Note: the PDK is modified. The flow below ran on ASAP7 with modified .lib files, in which the cells' delays, pin capacitances and power were randomly rescaled. The results are therefore not those of the original ASAP7. The other PDK files (.lef, .gds, wire RC) are unchanged.

--- src/rtl/rom_loader_if.sv ---
// Byte-stream input and ROM write / core-control outputs of the ROM loader.
interface rom_loader_if;
  logic [7:0]  byte_i;
  logic        byte_valid_i;
  logic        byte_ready_o;
  logic [15:0] w_rom_addr_o;
  logic [31:0] w_rom_data_o;
  logic        en_w_rom_o;
  logic        cpu_hold_o;
  logic        done_o;
  logic        err_o;

  modport master (
    output byte_i, byte_valid_i,
    input  byte_ready_o, w_rom_addr_o, w_rom_data_o, en_w_rom_o,
           cpu_hold_o, done_o, err_o
  );

  modport slave (
    input  byte_i, byte_valid_i,
    output byte_ready_o, w_rom_addr_o, w_rom_data_o, en_w_rom_o,
           cpu_hold_o, done_o, err_o
  );
endinterface

--- src/rtl/rom_loader.sv ---
// Framed byte-stream ROM loader: sync, 16-bit word count, LSB-first words, XOR checksum.
// Holds the core for the whole frame and writes one 32-bit word per WRITE cycle.
module rom_loader #(
  parameter int unsigned MAX_ROM_ADDR = 255,
  parameter int unsigned TIMEOUT      = 1000
) (
  input logic         clk_i,
  input logic         rst_i,
  rom_loader_if.slave bus
);

  localparam int unsigned TO_W  = $clog2(TIMEOUT + 1);
  localparam logic [16:0] N_MAX = 17'(MAX_ROM_ADDR + 1);
  localparam logic [7:0]  SYNC  = 8'hA5;

  typedef enum logic [2:0] {
    S_IDLE, S_LEN, S_DATA, S_WRITE, S_CSUM, S_DONE, S_ERR
  } state_t;

  state_t         state;
  logic [15:0]    n_words;
  logic [15:0]    word_idx;
  logic [1:0]     byte_cnt;
  logic [7:0]     len_l;
  logic [7:0]     csum;
  logic [23:0]    word_lo;
  logic [TO_W-1:0] to_cnt;

  logic        xfer;
  logic        counting;
  logic        to_hit;
  logic [15:0] n_new;
  logic [16:0] idx_next;

  assign xfer     = bus.byte_valid_i & bus.byte_ready_o;
  assign counting = ((state == S_LEN) || (state == S_DATA) || (state == S_CSUM)) && !xfer;
  assign to_hit   = counting && (to_cnt == TO_W'(TIMEOUT - 1));
  assign n_new    = {bus.byte_i, len_l};
  assign idx_next = {1'b0, word_idx} + 17'd1;

  // Outputs are updated on each transition so they always reflect the state being entered.
  always_ff @(posedge clk_i or negedge rst_i) begin
    if (!rst_i) begin
      state            <= S_IDLE;
      bus.byte_ready_o <= 1'b1;
      bus.en_w_rom_o   <= 1'b0;
      bus.cpu_hold_o   <= 1'b0;
      bus.done_o       <= 1'b0;
      bus.err_o        <= 1'b0;
      bus.w_rom_addr_o <= '0;
      bus.w_rom_data_o <= '0;
      n_words          <= '0;
      word_idx         <= '0;
      byte_cnt         <= '0;
      len_l            <= '0;
      csum             <= '0;
      word_lo          <= '0;
      to_cnt           <= '0;
    end else begin
      bus.en_w_rom_o <= 1'b0;
      bus.done_o     <= 1'b0;

      if (xfer)          to_cnt <= '0;
      else if (counting) to_cnt <= to_cnt + TO_W'(1);

      case (state)
        S_IDLE: begin
          if (xfer && (bus.byte_i == SYNC)) begin
            state          <= S_LEN;
            bus.cpu_hold_o <= 1'b1;
            bus.err_o      <= 1'b0;
            word_idx       <= '0;
            byte_cnt       <= '0;
            csum           <= '0;
          end
        end

        S_LEN: begin
          if (xfer) begin
            if (byte_cnt == 2'd0) begin
              len_l    <= bus.byte_i;
              byte_cnt <= 2'd1;
            end else begin
              byte_cnt <= 2'd0;
              n_words  <= n_new;
              if ((n_new == 16'd0) || ({1'b0, n_new} > N_MAX)) begin
                state            <= S_ERR;
                bus.byte_ready_o <= 1'b0;
                bus.err_o        <= 1'b1;
              end else begin
                state <= S_DATA;
              end
            end
          end else if (to_hit) begin
            state            <= S_ERR;
            bus.byte_ready_o <= 1'b0;
            bus.err_o        <= 1'b1;
          end
        end

        S_DATA: begin
          if (xfer) begin
            csum     <= csum ^ bus.byte_i;
            byte_cnt <= byte_cnt + 2'd1;
            case (byte_cnt)
              2'd0: word_lo[7:0]   <= bus.byte_i;
              2'd1: word_lo[15:8]  <= bus.byte_i;
              2'd2: word_lo[23:16] <= bus.byte_i;
              default: begin
                state            <= S_WRITE;
                bus.byte_ready_o <= 1'b0;
                bus.en_w_rom_o   <= 1'b1;
                bus.w_rom_addr_o <= word_idx;
                bus.w_rom_data_o <= {bus.byte_i, word_lo};
              end
            endcase
          end else if (to_hit) begin
            state            <= S_ERR;
            bus.byte_ready_o <= 1'b0;
            bus.err_o        <= 1'b1;
          end
        end

        S_WRITE: begin
          word_idx         <= idx_next[15:0];
          bus.byte_ready_o <= 1'b1;
          state            <= (idx_next < {1'b0, n_words}) ? S_DATA : S_CSUM;
        end

        S_CSUM: begin
          if (xfer) begin
            bus.byte_ready_o <= 1'b0;
            if (bus.byte_i == csum) begin
              state      <= S_DONE;
              bus.done_o <= 1'b1;
            end else begin
              state     <= S_ERR;
              bus.err_o <= 1'b1;
            end
          end else if (to_hit) begin
            state            <= S_ERR;
            bus.byte_ready_o <= 1'b0;
            bus.err_o        <= 1'b1;
          end
        end

        default: begin
          state            <= S_IDLE;
          bus.byte_ready_o <= 1'b1;
          bus.cpu_hold_o   <= 1'b0;
        end
      endcase
    end
  end

endmodule

--- src/flat_wrapper.sv ---
// flat-port wrapper written by rule: the top's interface ports become plain ports
module rom_loader_flat 
#(
  parameter int unsigned MAX_ROM_ADDR = 255,
  parameter int unsigned TIMEOUT      = 1000
)
  (clk_i, rst_i, bus_byte_i, bus_byte_valid_i, bus_byte_ready_o, bus_w_rom_addr_o, bus_w_rom_data_o, bus_en_w_rom_o, bus_cpu_hold_o, bus_done_o, bus_err_o);
  rom_loader_if bus_i ();
  input logic clk_i;
  input logic rst_i;
  input wire logic [$bits(bus_i.byte_i)-1:0] bus_byte_i;
  input wire logic [$bits(bus_i.byte_valid_i)-1:0] bus_byte_valid_i;
  output wire logic [$bits(bus_i.byte_ready_o)-1:0] bus_byte_ready_o;
  output wire logic [$bits(bus_i.w_rom_addr_o)-1:0] bus_w_rom_addr_o;
  output wire logic [$bits(bus_i.w_rom_data_o)-1:0] bus_w_rom_data_o;
  output wire logic [$bits(bus_i.en_w_rom_o)-1:0] bus_en_w_rom_o;
  output wire logic [$bits(bus_i.cpu_hold_o)-1:0] bus_cpu_hold_o;
  output wire logic [$bits(bus_i.done_o)-1:0] bus_done_o;
  output wire logic [$bits(bus_i.err_o)-1:0] bus_err_o;
  assign bus_i.byte_i = bus_byte_i;
  assign bus_i.byte_valid_i = bus_byte_valid_i;
  assign bus_byte_ready_o = bus_i.byte_ready_o;
  assign bus_w_rom_addr_o = bus_i.w_rom_addr_o;
  assign bus_w_rom_data_o = bus_i.w_rom_data_o;
  assign bus_en_w_rom_o = bus_i.en_w_rom_o;
  assign bus_cpu_hold_o = bus_i.cpu_hold_o;
  assign bus_done_o = bus_i.done_o;
  assign bus_err_o = bus_i.err_o;
  rom_loader #(.MAX_ROM_ADDR(MAX_ROM_ADDR), .TIMEOUT(TIMEOUT)) u_core (.clk_i(clk_i), .rst_i(rst_i), .bus(bus_i));
endmodule
--- config.mk ---
export PLATFORM = asap7
export DESIGN_NAME = rom_loader_flat
export DESIGN_NICKNAME = d
export VERILOG_FILES = /design/src/rtl/rom_loader_if.sv /design/src/rtl/rom_loader.sv /design/src/flat_wrapper.sv
export SDC_FILE = /design/constraint.sdc
export NUM_CORES = 1
export LEC_CHECK = 0
export BC_NLDM_LIB_FILES = /design/modified/asap7sc7p5t_AO_RVT_FF_nldm_211120.lib /design/modified/asap7sc7p5t_INVBUF_RVT_FF_nldm_220122.lib /design/modified/asap7sc7p5t_OA_RVT_FF_nldm_211120.lib /design/modified/asap7sc7p5t_SIMPLE_RVT_FF_nldm_211120.lib /design/modified/asap7sc7p5t_SEQ_RVT_FF_nldm_220123.lib
export BUFFER_PORTS_ARGS = -buffer_cell BUFx2_ASAP7_75t_R
export CAP_MARGIN = 20
export CORE_UTILIZATION = 60
export CORNER = BC
export DETAILED_ROUTE_END_ITERATION = 6
export PLACE_DENSITY = 0.81
export SYNTH_ARGS = -nofsm -noshare
export SYNTH_HDL_FRONTEND = slang
export SYNTH_SLANG_ARGS = --single-unit
--- constraint.sdc ---
# times in ps, capacitances in fF
create_clock -name clk_i -period 1104 [get_ports clk_i]
set_clock_uncertainty 20 [all_clocks]
set_input_delay 165.6 -clock clk_i [delete_from_list [all_inputs] [get_ports clk_i]]
set_output_delay 165.6 -clock clk_i [all_outputs]
set_load 2 [all_outputs]
--- asap7_excerpts/config.mk ---
# Some lines of asap7/config.mk
# The design's config.mk overrides what is set with ?=.
export DONT_USE_CELLS          = *x1p*_ASAP7* *xp*_ASAP7*
export DONT_USE_CELLS          += SDF* ICG*
export IO_PLACER_H             ?= M4
export IO_PLACER_V             ?= M5
export PLACE_DENSITY ?= 0.60
export MIN_ROUTING_LAYER       ?= M2
export MIN_CLK_ROUTING_LAYER   ?= M4
export MAX_ROUTING_LAYER       ?= M7
--- asap7_excerpts/tech.lef ---
# Some lines of asap7/lef/asap7_tech_1x_201209.lef
LAYER M2
  TYPE ROUTING ;
  DIRECTION HORIZONTAL ;
  WIDTH 0.018 ;
  PITCH 0.045 0.036 ;
END M2
LAYER M3
  TYPE ROUTING ;
  DIRECTION VERTICAL ;
  PITCH 0.036 ;
  WIDTH 0.018 ;
END M3
LAYER M4
  TYPE ROUTING ;
  DIRECTION HORIZONTAL ;
  PITCH 0.048 ;
  WIDTH 0.024 ;
END M4
LAYER M5
  TYPE ROUTING ;
  DIRECTION VERTICAL ;
  PITCH 0.048 ;
  WIDTH 0.024 ;
END M5
LAYER M6
  TYPE ROUTING ;
  DIRECTION HORIZONTAL ;
  PITCH 0.064 ;
  WIDTH 0.032 ;
END M6
LAYER M7
  TYPE ROUTING ;
  DIRECTION VERTICAL ;
  PITCH 0.064 ;
  WIDTH 0.032 ;
  TYPE ROUTING ;
  DIRECTION VERTICAL ;
END M7
# Some lines of asap7/lef/asap7sc7p5t_28_R_1x_220121a.lef
SITE asap7sc7p5t
  CLASS CORE ;
  SIZE 0.054 BY 0.270 ;
END asap7sc7p5t
--- asap7_excerpts/setRC.tcl ---
# Some lines of asap7/setRC.tcl
# Resistance in kohm and capacitance in fF, per um of wire. Final timing uses extracted values instead.
set_layer_rc -layer M2 -resistance 4.62311E-02 -capacitance 1.84542E-01
set_layer_rc -layer M3 -resistance 3.63251E-02 -capacitance 1.53955E-01
set_layer_rc -layer M4 -resistance 2.03083E-02 -capacitance 1.89434E-01
set_layer_rc -layer M5 -resistance 1.93005E-02 -capacitance 1.71593E-01
set_layer_rc -layer M6 -resistance 1.18619E-02 -capacitance 1.76146E-01
set_layer_rc -layer M7 -resistance 1.25311E-02 -capacitance 1.47030E-01
set_wire_rc -signal -resistance 3.23151E-02 -capacitance 1.73323E-01
set_wire_rc -clock -resistance 5.13971E-02 -capacitance 1.44549E-01
--- asap7_excerpts/modified/cells.lib ---
/* Modified .lib (not the original ASAP7 values) */
/* An excerpt, not the whole library; the values are the modified ones that the flow read. Cells:
   for some kinds of gate, the type with the most instances after synthesis of the first run. Some
   cells of the worst setup path after layout of the first run are included. Some of that path's
   arcs have their delay table, with only the index points near the path's slews and loads. Of an
   arc's conditions, only those that set its delay on the path are kept. The other tables are
   samples, cut to their first index points. Units and nominal conditions, the same in each file,
   are given once. Everything else is left out. */
/* /design/modified/asap7sc7p5t_AO_RVT_FF_nldm_211120.lib (modified) */
library (asap7sc7p5t_AO_RVT_FF_nldm_211120) {
  delay_model : table_lookup;
  capacitive_load_unit (1,ff);
  leakage_power_unit : "1pW";
  time_unit : "1ps";
  voltage_unit : "1V";
  nom_voltage : 0.77;
  lu_table_template (delay_template_7x7_x1) {
    variable_1 : input_net_transition;
    variable_2 : total_output_net_capacitance;
  }
  power_lut_template (power_template_7x7_x1) {
    variable_1 : input_transition_time;
    variable_2 : total_output_net_capacitance;
  }
  cell (AO21x1_ASAP7_75t_R) {
    area : 0.08748;
    leakage_power () {
      value : 195.196;
    }
    pin (Y) {
      direction : output;
      function : "(A1 * A2) + (B)";
      timing () {
        related_pin : "A1";
        timing_sense : positive_unate;
        timing_type : combinational;
        cell_rise (delay_template_7x7_x1) {
          index_1 ("5, 10, 20");
          index_2 ("0.72, 1.44");
          values ( \
            "10.5827, 12.535", \
            "11.3363, 13.2917", \
            "12.5839, 14.5751" \
          );
        }
      }
      internal_power () {
        related_pin : "B";
        when : "(!A1 * !A2)";
        rise_power (power_template_7x7_x1) {
          index_1 ("5, 10, 20");
          index_2 ("0.72, 1.44");
          values ( \
            "0.154458, 0.161725", \
            "0.147042, 0.153021", \
            "0.142699, 0.148119" \
          );
        }
      }
    }
    pin (A1) {
      direction : input;
      capacitance : 0.644808;
      rise_capacitance : 0.644808;
      fall_capacitance : 0.636061;
    }
    pin (A2) {
      direction : input;
      capacitance : 0.65954;
      rise_capacitance : 0.65954;
      fall_capacitance : 0.659361;
    }
    pin (B) {
      direction : input;
      capacitance : 0.659842;
      rise_capacitance : 0.651891;
      fall_capacitance : 0.659842;
    }
  }
}
/* /design/modified/asap7sc7p5t_INVBUF_RVT_FF_nldm_220122.lib (modified) */
library (asap7sc7p5t_INVBUF_RVT_FF_nldm_211120) {
  lu_table_template (delay_template_7x7_x1) {
    variable_1 : input_net_transition;
    variable_2 : total_output_net_capacitance;
  }
  cell (BUFx2_ASAP7_75t_R) {
    area : 0.0729;
    leakage_power () {
      value : 151.343;
    }
    pin (Y) {
      direction : output;
      function : "A";
    }
    pin (A) {
      direction : input;
      capacitance : 0.496256;
      rise_capacitance : 0.496256;
      fall_capacitance : 0.495967;
    }
  }
  cell (BUFx3_ASAP7_75t_R) {
    area : 0.08748;
    pin (Y) {
      direction : output;
      function : "A";
      timing () {
        related_pin : "A";
        timing_sense : positive_unate;
        timing_type : combinational;
        cell_fall (delay_template_7x7_x1) {
          index_1 ("80, 160");
          index_2 ("46.08, 92.16");
          values ( \
            "84.4345, 130.647", \
            "96.8625, 143.148" \
          );
        }
      }
    }
    pin (A) {
      direction : input;
      capacitance : 0.596421;
      rise_capacitance : 0.596295;
      fall_capacitance : 0.596421;
    }
  }
  cell (INVx1_ASAP7_75t_R) {
    area : 0.04374;
    leakage_power () {
      value : 46.6412;
    }
    pin (Y) {
      direction : output;
      function : "!A";
    }
    pin (A) {
      direction : input;
      capacitance : 0.533298;
      rise_capacitance : 0.533269;
      fall_capacitance : 0.533298;
    }
  }
  cell (INVx3_ASAP7_75t_R) {
    area : 0.0729;
    pin (Y) {
      direction : output;
      function : "!A";
      timing () {
        related_pin : "A";
        timing_sense : negative_unate;
        timing_type : combinational;
        cell_fall (delay_template_7x7_x1) {
          index_1 ("20, 40, 80");
          index_2 ("11.52, 23.04, 46.08");
          values ( \
            "23.3971, 35.9129, 60.7858", \
            "30.4023, 45.0531, 69.6485", \
            "39.4062, 58.686, 87.9563" \
          );
        }
      }
    }
    pin (A) {
      direction : input;
      capacitance : 1.52837;
      rise_capacitance : 1.52776;
      fall_capacitance : 1.52837;
    }
  }
}
/* /design/modified/asap7sc7p5t_OA_RVT_FF_nldm_211120.lib (modified) */
library (asap7sc7p5t_OA_RVT_FF_nldm_211120) {
  lu_table_template (delay_template_7x7_x1) {
    variable_1 : input_net_transition;
    variable_2 : total_output_net_capacitance;
  }
  power_lut_template (power_template_7x7_x1) {
    variable_1 : input_transition_time;
    variable_2 : total_output_net_capacitance;
  }
  cell (OA21x2_ASAP7_75t_R) {
    area : 0.10206;
    leakage_power () {
      value : 145.623;
    }
    pin (Y) {
      direction : output;
      function : "(A1 * B) + (A2 * B)";
      timing () {
        related_pin : "B";
        timing_sense : positive_unate;
        timing_type : combinational;
        when : "(A1 * !A2)";
        cell_rise (delay_template_7x7_x1) {
          index_1 ("40, 80, 160");
          index_2 ("1.44, 2.88, 5.76");
          values ( \
            "25.4042, 28.4604, 33.6643", \
            "30.0878, 33.2055, 38.4853", \
            "36.3286, 39.646, 45.0678" \
          );
        }
      }
      internal_power () {
        related_pin : "B";
        when : "(!A1 * A2)";
        rise_power (power_template_7x7_x1) {
          index_1 ("5, 10, 20");
          index_2 ("1.44, 2.88, 5.76");
          values ( \
            "0.227733, 0.238272, 0.250016", \
            "0.221545, 0.231384, 0.243753", \
            "0.216556, 0.223598, 0.227935" \
          );
        }
      }
    }
    pin (A1) {
      direction : input;
      capacitance : 0.537971;
      rise_capacitance : 0.530804;
      fall_capacitance : 0.537971;
    }
    pin (A2) {
      direction : input;
      capacitance : 0.564186;
      rise_capacitance : 0.564186;
      fall_capacitance : 0.564126;
    }
    pin (B) {
      direction : input;
      capacitance : 0.553599;
      rise_capacitance : 0.553599;
      fall_capacitance : 0.547449;
    }
  }
}
/* /design/modified/asap7sc7p5t_SIMPLE_RVT_FF_nldm_211120.lib (modified) */
library (asap7sc7p5t_SIMPLE_RVT_FF_nldm_250407) {
  lu_table_template (delay_template_7x7) {
    variable_1 : input_net_transition;
    variable_2 : total_output_net_capacitance;
  }
  cell (AND2x2_ASAP7_75t_R) {
    area : 0.08748;
    cell_leakage_power : 149.879;
    leakage_power () {
      value : 149.879;
    }
    pin (Y) {
      direction : output;
      function : "(A * B)";
      timing () {
        related_pin : "A";
        timing_sense : positive_unate;
        timing_type : combinational;
        cell_rise (delay_template_7x7) {
          index_1 ("5, 10");
          index_2 ("1.44, 2.88, 5.76");
          values ( \
            "17.4452, 20.4323, 25.5851", \
            "18.6096, 21.5939, 26.7399" \
          );
        }
      }
    }
    pin (A) {
      direction : input;
      capacitance : 0.458077;
      rise_capacitance : 0.458077;
      fall_capacitance : 0.448931;
    }
    pin (B) {
      direction : input;
      capacitance : 0.467379;
      rise_capacitance : 0.466673;
      fall_capacitance : 0.467379;
    }
  }
  cell (MAJx2_ASAP7_75t_R) {
    area : 0.13122;
    cell_leakage_power : 288.595;
    leakage_power () {
      value : 288.595;
    }
    pin (Y) {
      direction : output;
      function : "(A * B) + (A * C) + (B * C)";
      timing () {
        related_pin : "A";
        timing_sense : positive_unate;
        timing_type : combinational;
        cell_rise (delay_template_7x7) {
          index_1 ("5, 10, 20");
          index_2 ("1.44, 2.88, 5.76");
          values ( \
            "26.1234, 30.1651, 37.0792", \
            "28.3939, 32.4293, 39.3265", \
            "32.8851, 36.9085, 43.7897" \
          );
        }
      }
    }
    pin (A) {
      direction : input;
      capacitance : 0.686493;
      rise_capacitance : 0.686493;
      fall_capacitance : 0.686174;
    }
    pin (B) {
      direction : input;
      capacitance : 1.30073;
      rise_capacitance : 1.28924;
      fall_capacitance : 1.30073;
    }
    pin (C) {
      direction : input;
      capacitance : 1.12014;
      rise_capacitance : 1.11749;
      fall_capacitance : 1.12014;
    }
  }
  cell (NAND2x1_ASAP7_75t_R) {
    area : 0.08748;
    cell_leakage_power : 106.613;
    leakage_power () {
      value : 106.613;
    }
    pin (Y) {
      direction : output;
      function : "(!A) + (!B)";
      timing () {
        related_pin : "B";
        timing_sense : negative_unate;
        timing_type : combinational;
        cell_rise (delay_template_7x7) {
          index_1 ("10, 20, 40, 80, 160");
          index_2 ("0.72, 1.44, 2.88, 5.76, 11.52, 23.04");
          values ( \
            "12.7983, 16.2629, 22.7799, 35.4724, 60.4429, 110.09", \
            "16.4758, 21.0576, 28.3143, 41.0302, 66.0912, 115.794", \
            "21.8607, 27.8636, 37.3902, 52.2939, 77.4948, 127.283", \
            "29.9293, 37.8335, 50.3221, 70.0503, 100.153, 150.447", \
            "42.3984, 52.5677, 69.1995, 95.163, 134.936, 195.916" \
          );
        }
      }
    }
    pin (A) {
      direction : input;
      capacitance : 1.10056;
      rise_capacitance : 1.10056;
      fall_capacitance : 1.06622;
    }
    pin (B) {
      direction : input;
      capacitance : 1.10216;
      rise_capacitance : 1.10052;
      fall_capacitance : 1.10216;
    }
  }
  cell (NOR2x1_ASAP7_75t_R) {
    area : 0.08748;
    cell_leakage_power : 98.168;
    leakage_power () {
      value : 98.168;
    }
    pin (Y) {
      direction : output;
      function : "(!A * !B)";
      timing () {
        related_pin : "A";
        timing_sense : negative_unate;
        timing_type : combinational;
        cell_rise (delay_template_7x7) {
          index_1 ("5, 10, 20");
          index_2 ("0.72, 1.44");
          values ( \
            "5.90341, 7.54702", \
            "6.96379, 8.65986", \
            "8.3299, 10.3521" \
          );
        }
      }
    }
    pin (A) {
      direction : input;
      capacitance : 0.827974;
      rise_capacitance : 0.80009;
      fall_capacitance : 0.827974;
    }
    pin (B) {
      direction : input;
      capacitance : 0.839184;
      rise_capacitance : 0.839184;
      fall_capacitance : 0.837695;
    }
  }
  cell (OR2x2_ASAP7_75t_R) {
    area : 0.08748;
    pin (Y) {
      direction : output;
      function : "(A) + (B)";
      timing () {
        related_pin : "A";
        timing_sense : positive_unate;
        timing_type : combinational;
        cell_rise (delay_template_7x7) {
          index_1 ("160, 320");
          index_2 ("5.76, 11.52");
          values ( \
            "55.0274, 65.0465", \
            "68.2521, 78.4249" \
          );
        }
      }
    }
    pin (A) {
      direction : input;
      capacitance : 0.608566;
      rise_capacitance : 0.595202;
      fall_capacitance : 0.608566;
    }
    pin (B) {
      direction : input;
      capacitance : 0.606365;
      rise_capacitance : 0.606365;
      fall_capacitance : 0.605759;
    }
  }
  cell (OR3x1_ASAP7_75t_R) {
    area : 0.08748;
    cell_leakage_power : 154.35;
    leakage_power () {
      value : 154.35;
    }
    pin (Y) {
      direction : output;
      function : "(A) + (B) + (C)";
      timing () {
        related_pin : "C";
        timing_sense : positive_unate;
        timing_type : combinational;
        cell_rise (delay_template_7x7) {
          index_1 ("10, 20, 40, 80");
          index_2 ("5.76, 11.52");
          values ( \
            "33.1607, 52.387", \
            "36.21, 55.4356", \
            "40.1364, 59.4176", \
            "45.0244, 64.3365" \
          );
        }
      }
    }
    pin (A) {
      direction : input;
      capacitance : 0.692917;
      rise_capacitance : 0.692917;
      fall_capacitance : 0.691615;
    }
    pin (B) {
      direction : input;
      capacitance : 0.649978;
      rise_capacitance : 0.637548;
      fall_capacitance : 0.649978;
    }
    pin (C) {
      direction : input;
      capacitance : 0.685044;
      rise_capacitance : 0.671153;
      fall_capacitance : 0.685044;
    }
  }
  cell (TIEHIx1_ASAP7_75t_R) {
    area : 0.04374;
    cell_leakage_power : 1.65186;
    leakage_power () {
      value : 1.65186;
    }
    pin (H) {
      direction : output;
      function : "1";
    }
  }
  cell (XOR2x2_ASAP7_75t_R) {
    area : 0.16038;
    cell_leakage_power : 231.848;
    leakage_power () {
      value : 231.848;
    }
    pin (Y) {
      direction : output;
      function : "(A * !B) + (!A * B)";
      timing () {
        related_pin : "A";
        timing_sense : non_unate;
        timing_type : combinational;
        cell_rise (delay_template_7x7) {
          index_1 ("5, 10, 20");
          index_2 ("1.44, 2.88, 5.76");
          values ( \
            "36.1452, 40.1905, 47.0767", \
            "38.4412, 42.4929, 49.3778", \
            "42.4342, 46.4894, 53.3786" \
          );
        }
      }
    }
    pin (A) {
      direction : input;
      capacitance : 1.06553;
      rise_capacitance : 0.983029;
      fall_capacitance : 1.06553;
    }
    pin (B) {
      direction : input;
      capacitance : 1.15746;
      rise_capacitance : 1.15746;
      fall_capacitance : 1.15046;
    }
  }
}
/* /design/modified/asap7sc7p5t_SEQ_RVT_FF_nldm_220123.lib (modified) */
library (asap7sc7p5t_SEQ_RVT_FF_nldm_220123) {
  lu_table_template (delay_template_7x7) {
    variable_1 : input_net_transition;
    variable_2 : total_output_net_capacitance;
  }
  power_lut_template (passive_power_template_7x1) {
    variable_1 : input_transition_time;
  }
  cell (DFFASRHQNx1_ASAP7_75t_R) {
    area : 0.37908;
    leakage_power () {
      value : 377.529;
    }
    pin (QN) {
      direction : output;
      function : "IQN";
      timing () {
        related_pin : "CLK";
        timing_sense : non_unate;
        timing_type : rising_edge;
        cell_rise (delay_template_7x7) {
          index_1 ("5, 10");
          index_2 ("0.72, 1.44");
          values ( \
            "50.6131, 55.4518", \
            "52.6888, 57.5414" \
          );
        }
      }
    }
    pin (CLK) {
      direction : input;
      capacitance : 0.513215;
      rise_capacitance : 0.513215;
      fall_capacitance : 0.513017;
      internal_power () {
        when : "(!D * !RESETN * !SETN * !QN)";
        rise_power (passive_power_template_7x1) {
          index_1 ("5, 10, 20");
          values ( \
            "0.424815, 0.418668, 0.412714" \
          );
        }
      }
    }
    pin (D) {
      direction : input;
      capacitance : 0.635898;
      rise_capacitance : 0.635898;
      fall_capacitance : 0.632921;
    }
    pin (RESETN) {
      direction : input;
      capacitance : 0.818967;
      rise_capacitance : 0.818967;
      fall_capacitance : 0.816309;
    }
    pin (SETN) {
      direction : input;
      capacitance : 1.18775;
      rise_capacitance : 1.18535;
      fall_capacitance : 1.18775;
    }
    ff (IQN,IQNN) {
      clear : "!SETN";
      clocked_on : "CLK";
      next_state : "!D";
      preset : "!RESETN";
    }
  }
}
Results with the modified .lib:
# The excerpt's cells in the synthesized netlist of the first run
# synth_cells_by_type
cell_type	n	area_um2
DFFASRHQNx1	140	53.071
AO21x1	87	7.611
INVx1	86	3.762
OA21x2	62	6.328
NAND2x1	62	5.424
NOR2x1	48	4.199
BUFx2	45	3.280
AND2x2	33	2.887
OR3x1	19	1.662
XOR2x2	11	1.764
OR2x2	9	0.787
MAJx2	3	0.394
BUFx3	3	0.262
INVx3	1	0.073
TIEHIx1	1	0.044
types not in the excerpt (28)	138	16.548
total	748	108.096

# Slew, load and delay along the final worst setup path of the first run
# Extracted parasitics: loads include the wires, and delays are computed at the effective capacitance, not at the whole load.
# layout_path_start
path_kind	input-to-reg
port_arrival_ps	165.6
# layout_path_arcs
cell_type	arc	edges	wire_delay_in_ps	in_slew_ps	load_fF	arc_delay_ps	t_out_ps
BUFx2	A to Y	fall to fall	0.0	0.1	1.75	15.9	181.5
NAND2x1	B to Y	fall to rise	0.1	10.1	16.06	77.5	259.2
OR2x2	A to Y	rise to rise	3.3	175.1	6.86	57.9	320.4
OR3x1	C to Y	rise to rise	1.0	33.9	8.25	46.5	367.9
INVx3	A to Y	rise to fall	1.5	68.5	32.66	64.5	433.9
BUFx3	A to Y	fall to fall	2.5	99.5	48.53	71.3	507.7
NAND2x1	B to Y	fall to rise	34.3	159.4	0.66	41.4	583.4
OA21x2	B to Y	rise to rise	0.0	45.2	0.68	24.4	607.8
# layout_path_end
arrival_time_ps	607.9
required_time_ps	1139.6
slack_ps	531.7

Results with the modified .lib:
==> results.sh, run 1 <==
export IMPL_rsz0062_at_grt="false"
export IMPL_worstMarginPinSlew_ps=216
export IMPL_via_per_inst=7.03
export IMPL_path_common_cell="NAND2x1"
export IMPL_clk_path_buf_depth=2
export IMPL_critPathCaptureType="flop"
export IMPL_diodes=0
export IMPL_synth_top_area_frac=0.491
export IMPL_ios=64
export IMPL_seq_power_share=0.474
export IMPL_track_usage=0.0969
export IMPL_critical_path_class="primary input to flop"
export IMPL_finalHoldViolCount=0
export IMPL_grt_overflow=0
export IMPL_ys_seq_elements=140
export IMPL_worst_slack_ps=532
export IMPL_cts_tree="done"
export IMPL_peakVddDrop_mv=1.14
export IMPL_ys_warnings_count=1
export IMPL_numCtsBuffers=17
export IMPL_regArea_um2=53.1
export IMPL_wirelength_m2_um=713
export IMPL_period_minus_slack_ps=572
export IMPL_cts_max_level=4
export IMPL_dp_hpwl_um=1260
export IMPL_p_clk_frac=0.488
export IMPL_crit_required_ps=1140
export IMPL_slowest_stage="NAND2x1"
export IMPL_path_max_fanout=52
export IMPL_place_inst=993
export IMPL_intPower_mw=0.237
export IMPL_grt_pass1_vias=6296
export IMPL_die_h_um=15.4
export IMPL_path_buf_inv=3
export IMPL_start_util=0.610
export IMPL_grt_pass1_wl_um=3050
export IMPL_critical_path_top_delay_family="simple AND/OR/NAND/NOR gates"
export IMPL_portBuffers=63
export IMPL_drv_cap=0
export IMPL_clock_sinks=140
export IMPL_setup_viol=0
export IMPL_power_leakage_nw=122
export IMPL_wirelength_um=1890
export IMPL_post_cts_setup_buffers=0
export IMPL_p_sw_mw=0.0977
export IMPL_dr_pass1_iters=4
export IMPL_synth_distinct_cells=43
export IMPL_layout_drive_gt1_share=0.263
export IMPL_clkLatencyLatePin_ps=79
export IMPL_max_slew_margin=0.326
export IMPL_swShare=0.292
export IMPL_cts_clk_slew_worst_paths_ps=16
export IMPL_nNetsFinal=925
export IMPL_dp_slack_ps=471
export IMPL_syn_area_per_cell_um2=0.145
export IMPL_crit_arrival_ps=608
export IMPL_syn2layout_area_growth_pct=13.8
export IMPL_ant_nets=0
export IMPL_gp_congestion=0.558
export IMPL_fin_setup_tns_ps=0
export IMPL_drt_iter0_markers=293
export IMPL_core_area_um2=177
export IMPL_vias=7208
export IMPL_fin_hold_ws_ps=36.3
export IMPL_cts_resized=0
export IMPL_path_cells="BUFx2 -> NAND2x1 -> OR2x2 -> OR3x1 -> INVx3 -> BUFx3 -> NAND2x1 -> OA21x2"
export IMPL_die_area_um2=238
export IMPL_startpoint_type="primary input"
export IMPL_hold_class="flop to flop"
export IMPL_max_stage_delay_ps=77
export IMPL_slew_violations=0
export IMPL_synthCells=748
export IMPL_period_share=0.518
export IMPL_drc=0
export IMPL_yosysSeqAreaShare=0.491
export IMPL_die_x_um=15.4
export IMPL_wl_per_cell_um=1.84
export IMPL_max_freq_ghz=1.75
export IMPL_m4_length_um=188
export IMPL_p_total_mw=0.334
export IMPL_pwr_share_comb=0.038
export IMPL_synth_top_cell_by_area="DFFASRHQNx1"
export IMPL_stdcell_count=1025
export IMPL_wl_m3_um=944
export IMPL_root_buffer="BUFx4"
export IMPL_multi_input_area_um2=46.3
export IMPL_ctsHoldBuffers=0
export IMPL_ys_top_cells_by_area="DFFASRHQNx1 49%, AO21x1 7.0%, OA21x2 5.9%"
export IMPL_fill_cells=965
export IMPL_status="complete, no violations"
export IMPL_grt_max_degree=79
export IMPL_power_density_nw_per_um2=2720
export IMPL_rows=49
export IMPL_syn_cell_area_um2=108
## cells in the mapped netlist, drive strengths merged
library cell,number
DFFASRHQN,140
AO21,87
INV,87
NAND2,62
OA21,62
BUF,57
NOR2,48
AND2,33
AND3,30
OR3,21
OAI21,20
OR4,13
XOR2,11
OA211,10
OR2,9
AOI21,8
AND4,7
XNOR2,6
AND5,4
NAND3,4
AO32,3
MAJ,3
NOR3,3
OAI22,3
OR5,3
AO221,2
AOI211,2
OA222,2
AO222,1
AO22,1
AO31,1
AO33,1
OA221,1
OA31,1
OA33,1
TIEHI,1
## state kept, by name, indices dropped and copies added (netlist names)
signal                   cells
u_core.bus.byte_ready_o      1
u_core.bus.cpu_hold_o        1
u_core.bus.done_o            1
u_core.bus.en_w_rom_o        1
u_core.bus.err_o             1
u_core.bus.w_rom_addr_o     16
u_core.bus.w_rom_data_o     32
u_core.byte_cnt              2
u_core.csum                  8
u_core.len_l                 8
u_core.n_words              16
u_core.state                 3
u_core.to_cnt               10
u_core.word_idx             16
u_core.word_lo              24
## final timing paths
kind                                   start                           to  slack [ps]  cells after the start
max in group asynchronous              rst_i   u_core.bus.w_rom_data_o[9]         793                      2
min reg2reg                u_core.n_words[5]            u_core.n_words[5]          36                      1
max reg2reg                  u_core.state[2]   u_core.bus.w_rom_addr_o[6]         533                      8
max                         bus_byte_valid_i   u_core.bus.w_rom_addr_o[6]         532                      8
min in group asynchronous              rst_i  u_core.bus.w_rom_addr_o[12]          90                      1
min                        u_core.n_words[5]            u_core.n_words[5]          36                      1
## metrics by stage
stage	instance area, µm²	util
floorplan	114	-
global route	123	0.695
finish	123	0.695
CTS	123	0.695
global placement	117	0.661
detailed placement	117	0.661
## worst reg2reg max path, stage by stage, from the launching register on
cell and delay (ps):
DFFASRHQNx1 95, INVx1 46, OR3x1 59, OR2x2 47, OR3x1 48, INVx3 66
BUFx3 74, NAND2x1 76, OA21x2 24
## power by group through the flow
stage	registers (mW)	logic, mW	clock network (mW)
2_1_floorplan	0.163	0.00780	0
3_3_place_gp	0.163	0.0126	0
3_5_place_dp	0.163	0.0126	0
4_1_cts	0.158	0.0126	0.164
5_1_grt	0.158	0.0137	0.170
6_report	0.158	0.0128	0.163
## cell type report
cell class / count / share of cell area
clock buffers: 17 / 0.0274
clock inverters: 15 / 0.0216
inverters: 87 / 0.0312
multi-input cells: 463 / 0.377
flip-flops and latches: 140 / 0.431
well taps: 98 / 0.0232
tie cells: 140 / 0.0498
repair buffers: 65 / 0.0390
## layer usage
layer  track usage  share of wire
M2           0.240           0.38
M3           0.189           0.50
M4          0.0233           0.10
M5          0.0237          0.022
M6               0              0
M7               0              0
## cell usage in the layout, fill, tap and decap left out, drive strengths merged, types with 9 or more instances in the layout
| cell | count |
|---|---|
| XOR2 | 11 |
| OR4 | 13 |
| OR3 | 21 |
| OR2 | 9 |
| NAND2 | 62 |
| INV | 97 |
| TIEHI | 140 |
| OA211 | 10 |
| OAI21 | 20 |
| NOR2 | 48 |
| AO21 | 87 |
| OA21 | 62 |
| DFFASRHQN | 140 |
| BUF | 82 |
| AND3 | 30 |
| AND2 | 33 |
## kinds of logic after synthesis
kind of cell	after synthesis	synth area share
AO/OA/AOI/OAI	206	0.198
XOR/XNOR	17	0.0252
adder cells (fa/ha/maj)	3	0.00364
buffers and inverters	144	0.0798
flip-flops	140	0.491
other	1	0.000405
AND/OR/NAND/NOR	237	0.202
No activity file was read; power rests on OpenSTA's default activity.
==> inputs of run 2 (changes only) <==
Settings changed: ABC_AREA set to 1, CORE_UTILIZATION 60 to 55, PLACE_DENSITY 0.81 to 0.79.
Clock period 1104 ps to 484 ps, I/O delays scaled along.
Results with the modified .lib:
==> run 2 against run 1 <==
  * Sequential power rose to 6.1 times the previous value
  * Die area grew 12%
  * Combinational power increased to 66 times the previous value
  * Worst setup slack worse by 430 ps
  * First-iteration DRC count fell by 49%
  * Global-route usage is 0.37 points lower
  * Sequential share of layout area shrank 2.9 points
  * Synthesized cell count increased by 9.0%
  * Area after synthesis is 4.3% higher
  * Register-to-register slack got worse by 430 ps
  * Critical endpoint is now u_core.bus.w_rom_addr_o[12]
==> results.sh, run 2 <==
export IMPL_status="complete, no violations"
export IMPL_rows=52
export IMPL_start_util=0.564
export IMPL_critical_path_class="flop to flop"
export IMPL_fill_cells=1049
export IMPL_synthFlopType="DFFASRHQNx1"
export IMPL_path_buf_inv=1
export IMPL_clock_sinks=140
export IMPL_core_area_um2=200
export IMPL_synth_xor_area_frac=0.0156
export IMPL_p_clk_frac=0.176
export IMPL_synthCells=815
export IMPL_syn_cell_area_um2=113
export IMPL_root_buffer="BUFx4"
export IMPL_power_leakage_nw=118
export IMPL_power_density_nw_per_um2=16500
export IMPL_grt_max_degree=76
export IMPL_portBuffers=63
export IMPL_via_per_inst=6.50
export IMPL_dp_hpwl_um=1400
export IMPL_wirelength_m2_um=721
export IMPL_fin_setup_tns_ps=0
export IMPL_cts_resized=0
export IMPL_wl_per_cell_um=1.74
export IMPL_worst_slack_ps=103
export IMPL_pwr_share_comb=0.385
export IMPL_clk_path_buf_depth=2
export IMPL_slew_violations=0
export IMPL_post_cts_setup_buffers=0
export IMPL_top_register="u_core.bus.w_rom_data_o"
export IMPL_yosysSeqAreaShare=0.471
export IMPL_synth_adder_area_share=0
export IMPL_ant_nets=0
export IMPL_die_h_um=16.3
export IMPL_cts_max_level=4
export IMPL_synth_compound_area_share=0.181
export IMPL_ios=64
export IMPL_track_usage=0.0932
export IMPL_crit_required_ps=523
export IMPL_syn2layout_area_growth_pct=17.1
export IMPL_drv_cap=0
export IMPL_ys_seq_elements=140
export IMPL_final_cell_mix="150 x NOR2x1, 149 x INVx1, 140 x DFFASRHQNx1, 140 x TIEHIx1, 91 x AO21x1"
export IMPL_cts_tree="done"
export IMPL_path_max_fanout=35
export IMPL_dr_pass1_iters=4
export IMPL_synth_top_cell_by_area="DFFASRHQNx1"
export IMPL_period_minus_slack_ps=381
export IMPL_m4_length_um=193
export IMPL_syn_area_per_cell_um2=0.138
export IMPL_setup_viol=0
export IMPL_peakVddDrop_mv=4.77
export IMPL_swShare=0.347
export IMPL_critPathCaptureType="flop"
export IMPL_grt_overflow=0
export IMPL_intPower_mw=1.43
export IMPL_wirelength_um=1970
export IMPL_grt_pass1_wl_um=3230
export IMPL_ys_warnings_count=1
export IMPL_die_x_um=16.3
export IMPL_worstMarginPinSlew_ps=225
export IMPL_synth_simple_area_share=0.243
export IMPL_nNetsFinal=1031
export IMPL_synth_distinct_cells=36
export IMPL_diodes=0
export IMPL_crit_arrival_ps=421
export IMPL_layout_drive_gt1_share=0.191
export IMPL_final_common_cell="NOR2x1"
export IMPL_grt_pass1_vias=6838
export IMPL_period_share=0.788
export IMPL_design_area_um2=132
export IMPL_seq_power_share=0.440
export IMPL_p_sw_mw=0.757
export IMPL_reg_top3="u_core.bus.w_rom_data_o x32, u_core.word_lo x24"
export IMPL_startpoint_type="flop"
export IMPL_ys_top_cells_by_area="DFFASRHQNx1 47%, NOR2x1 12%, AO21x1 7.1%"
export IMPL_path_cells="NAND2x2 -> NOR2x1 -> NAND2x2 -> NOR2x2 -> BUFx3 -> NOR2x1 -> AO21x1"
export IMPL_slowest_stage="DFFASRHQNx1"
export IMPL_p_total_mw=2.18
export IMPL_dp_slack_ps=123
export IMPL_critical_path_top_delay_family="simple AND/OR/NAND/NOR gates"
export IMPL_rsz0062_at_grt="false"
export IMPL_max_slew_margin=0.296
export IMPL_synth_comb_area_leader="simple AND/OR/NAND/NOR gates"
export IMPL_max_stage_delay_ps=82
export IMPL_dpl_cell_area_um2=124
export IMPL_drt_iter0_markers=149
export IMPL_fin_hold_ws_ps=13.1
export IMPL_hold_class="primary input to asynchronous set/reset pin"
export IMPL_synth_top_area_frac=0.471
export IMPL_cts_clk_slew_worst_paths_ps=19
export IMPL_largest_reg_flops=32
export IMPL_numCtsBuffers=17
export IMPL_wl_m3_um=1010
export IMPL_async_flop_share=1.00
export IMPL_gp_congestion=0.574
export IMPL_max_freq_ghz=2.62
export IMPL_clkLatencyLatePin_ps=80
export IMPL_die_area_um2=266
export IMPL_yosysMostFrequentCell="NOR2x1"
export IMPL_yosys_top_cells_count="150 x NOR2x1, 149 x INVx1, 140 x DFFASRHQNx1"
export IMPL_drc=0
export IMPL_finalHoldViolCount=0
export IMPL_vias=7394
-- run 2: cell count changes after synthesis, sizes merged, moves of 20 or more --
cell	before	now
OR3	21	0
OA21	62	31
NOR3	3	25
BUF	57	33
NOR2	48	161
INV	87	161
NAND2	62	42
AND2	33	7
-- run 2: cell type report --
type,instances,area [µm²],area share
inverters,161,7.30,0.0553
multi-input cells,480,49.6,0.376
well taps,104,3.03,0.0230
tie cells,140,6.12,0.0464
repair buffers,80,6.05,0.0458
clock buffers,17,3.37,0.0255
flip-flops and latches,140,53.1,0.402
clock inverters,15,3.48,0.0264
-- run 2: worst paths after layout --
path / start / endpoint / slack (ps) / cells after the start
min in group clk_i: bus_byte_i[0] / u_core.word_lo[8] / 14 / 3
worst min register to register: u_core.to_cnt[8] / u_core.to_cnt[8] / 29 / 1
worst max-delay path: u_core.state[2] / u_core.bus.w_rom_addr_o[12] / 103 / 7
worst min-delay path: rst_i / u_core.word_lo[5] / 13 / 3
worst max register to register: u_core.state[2] / u_core.bus.w_rom_addr_o[12] / 103 / 7
max in group asynchronous: rst_i / u_core.bus.w_rom_addr_o[8] / 280 / 4
-- run 2: per-layer routing --
layer | part of all wire | GRT usage
M2 | 0.37 | 0.215
M3 | 0.51 | 0.191
M4 | 0.098 | 0.0262
M5 | 0.026 | 0.0243
M6 | 0 | 0
M7 | 0 | 0
-- run 2: cell families (layout without fill, tap and decap cells) --
group	after synthesis	in the layout
xor+xnor	11	11
other cells	1	140
buf+inv	194	273
compound gates	192	192
flops	140	140
simple gates	277	277
-- run 2: power by group through the flow --
stage	Combinational (mW)	Sequential, mW	Clock [mW]
2_1_floorplan	0.720	0.955	0
3_3_place_gp	0.827	0.973	0
3_5_place_dp	0.836	0.974	0
4_1_cts	0.842	0.961	0.387
5_1_grt	0.884	0.971	0.401
6_report	0.840	0.960	0.384
-- run 2: metrics by stage --
stage,cells,util
floorplan,954,-
global placement,1093,0.621
detailed placement,1093,0.621
CTS,1136,0.659
global route,1137,0.660
finish,1137,0.660
-- run 2: timing repair --
| item | in CTS | in global routing |
|---|---|---|
| endpoints found under the setup margin | 0 | 0 |
| hold buffers | 11 | 1 |
| endpoints found under the hold margin | 34 | 1 |
-- run 2: tightest hold or removal path, stage by stage --
cell and delay [ps]:
BUFx2 13, BUFx2 15, BUFx4 56
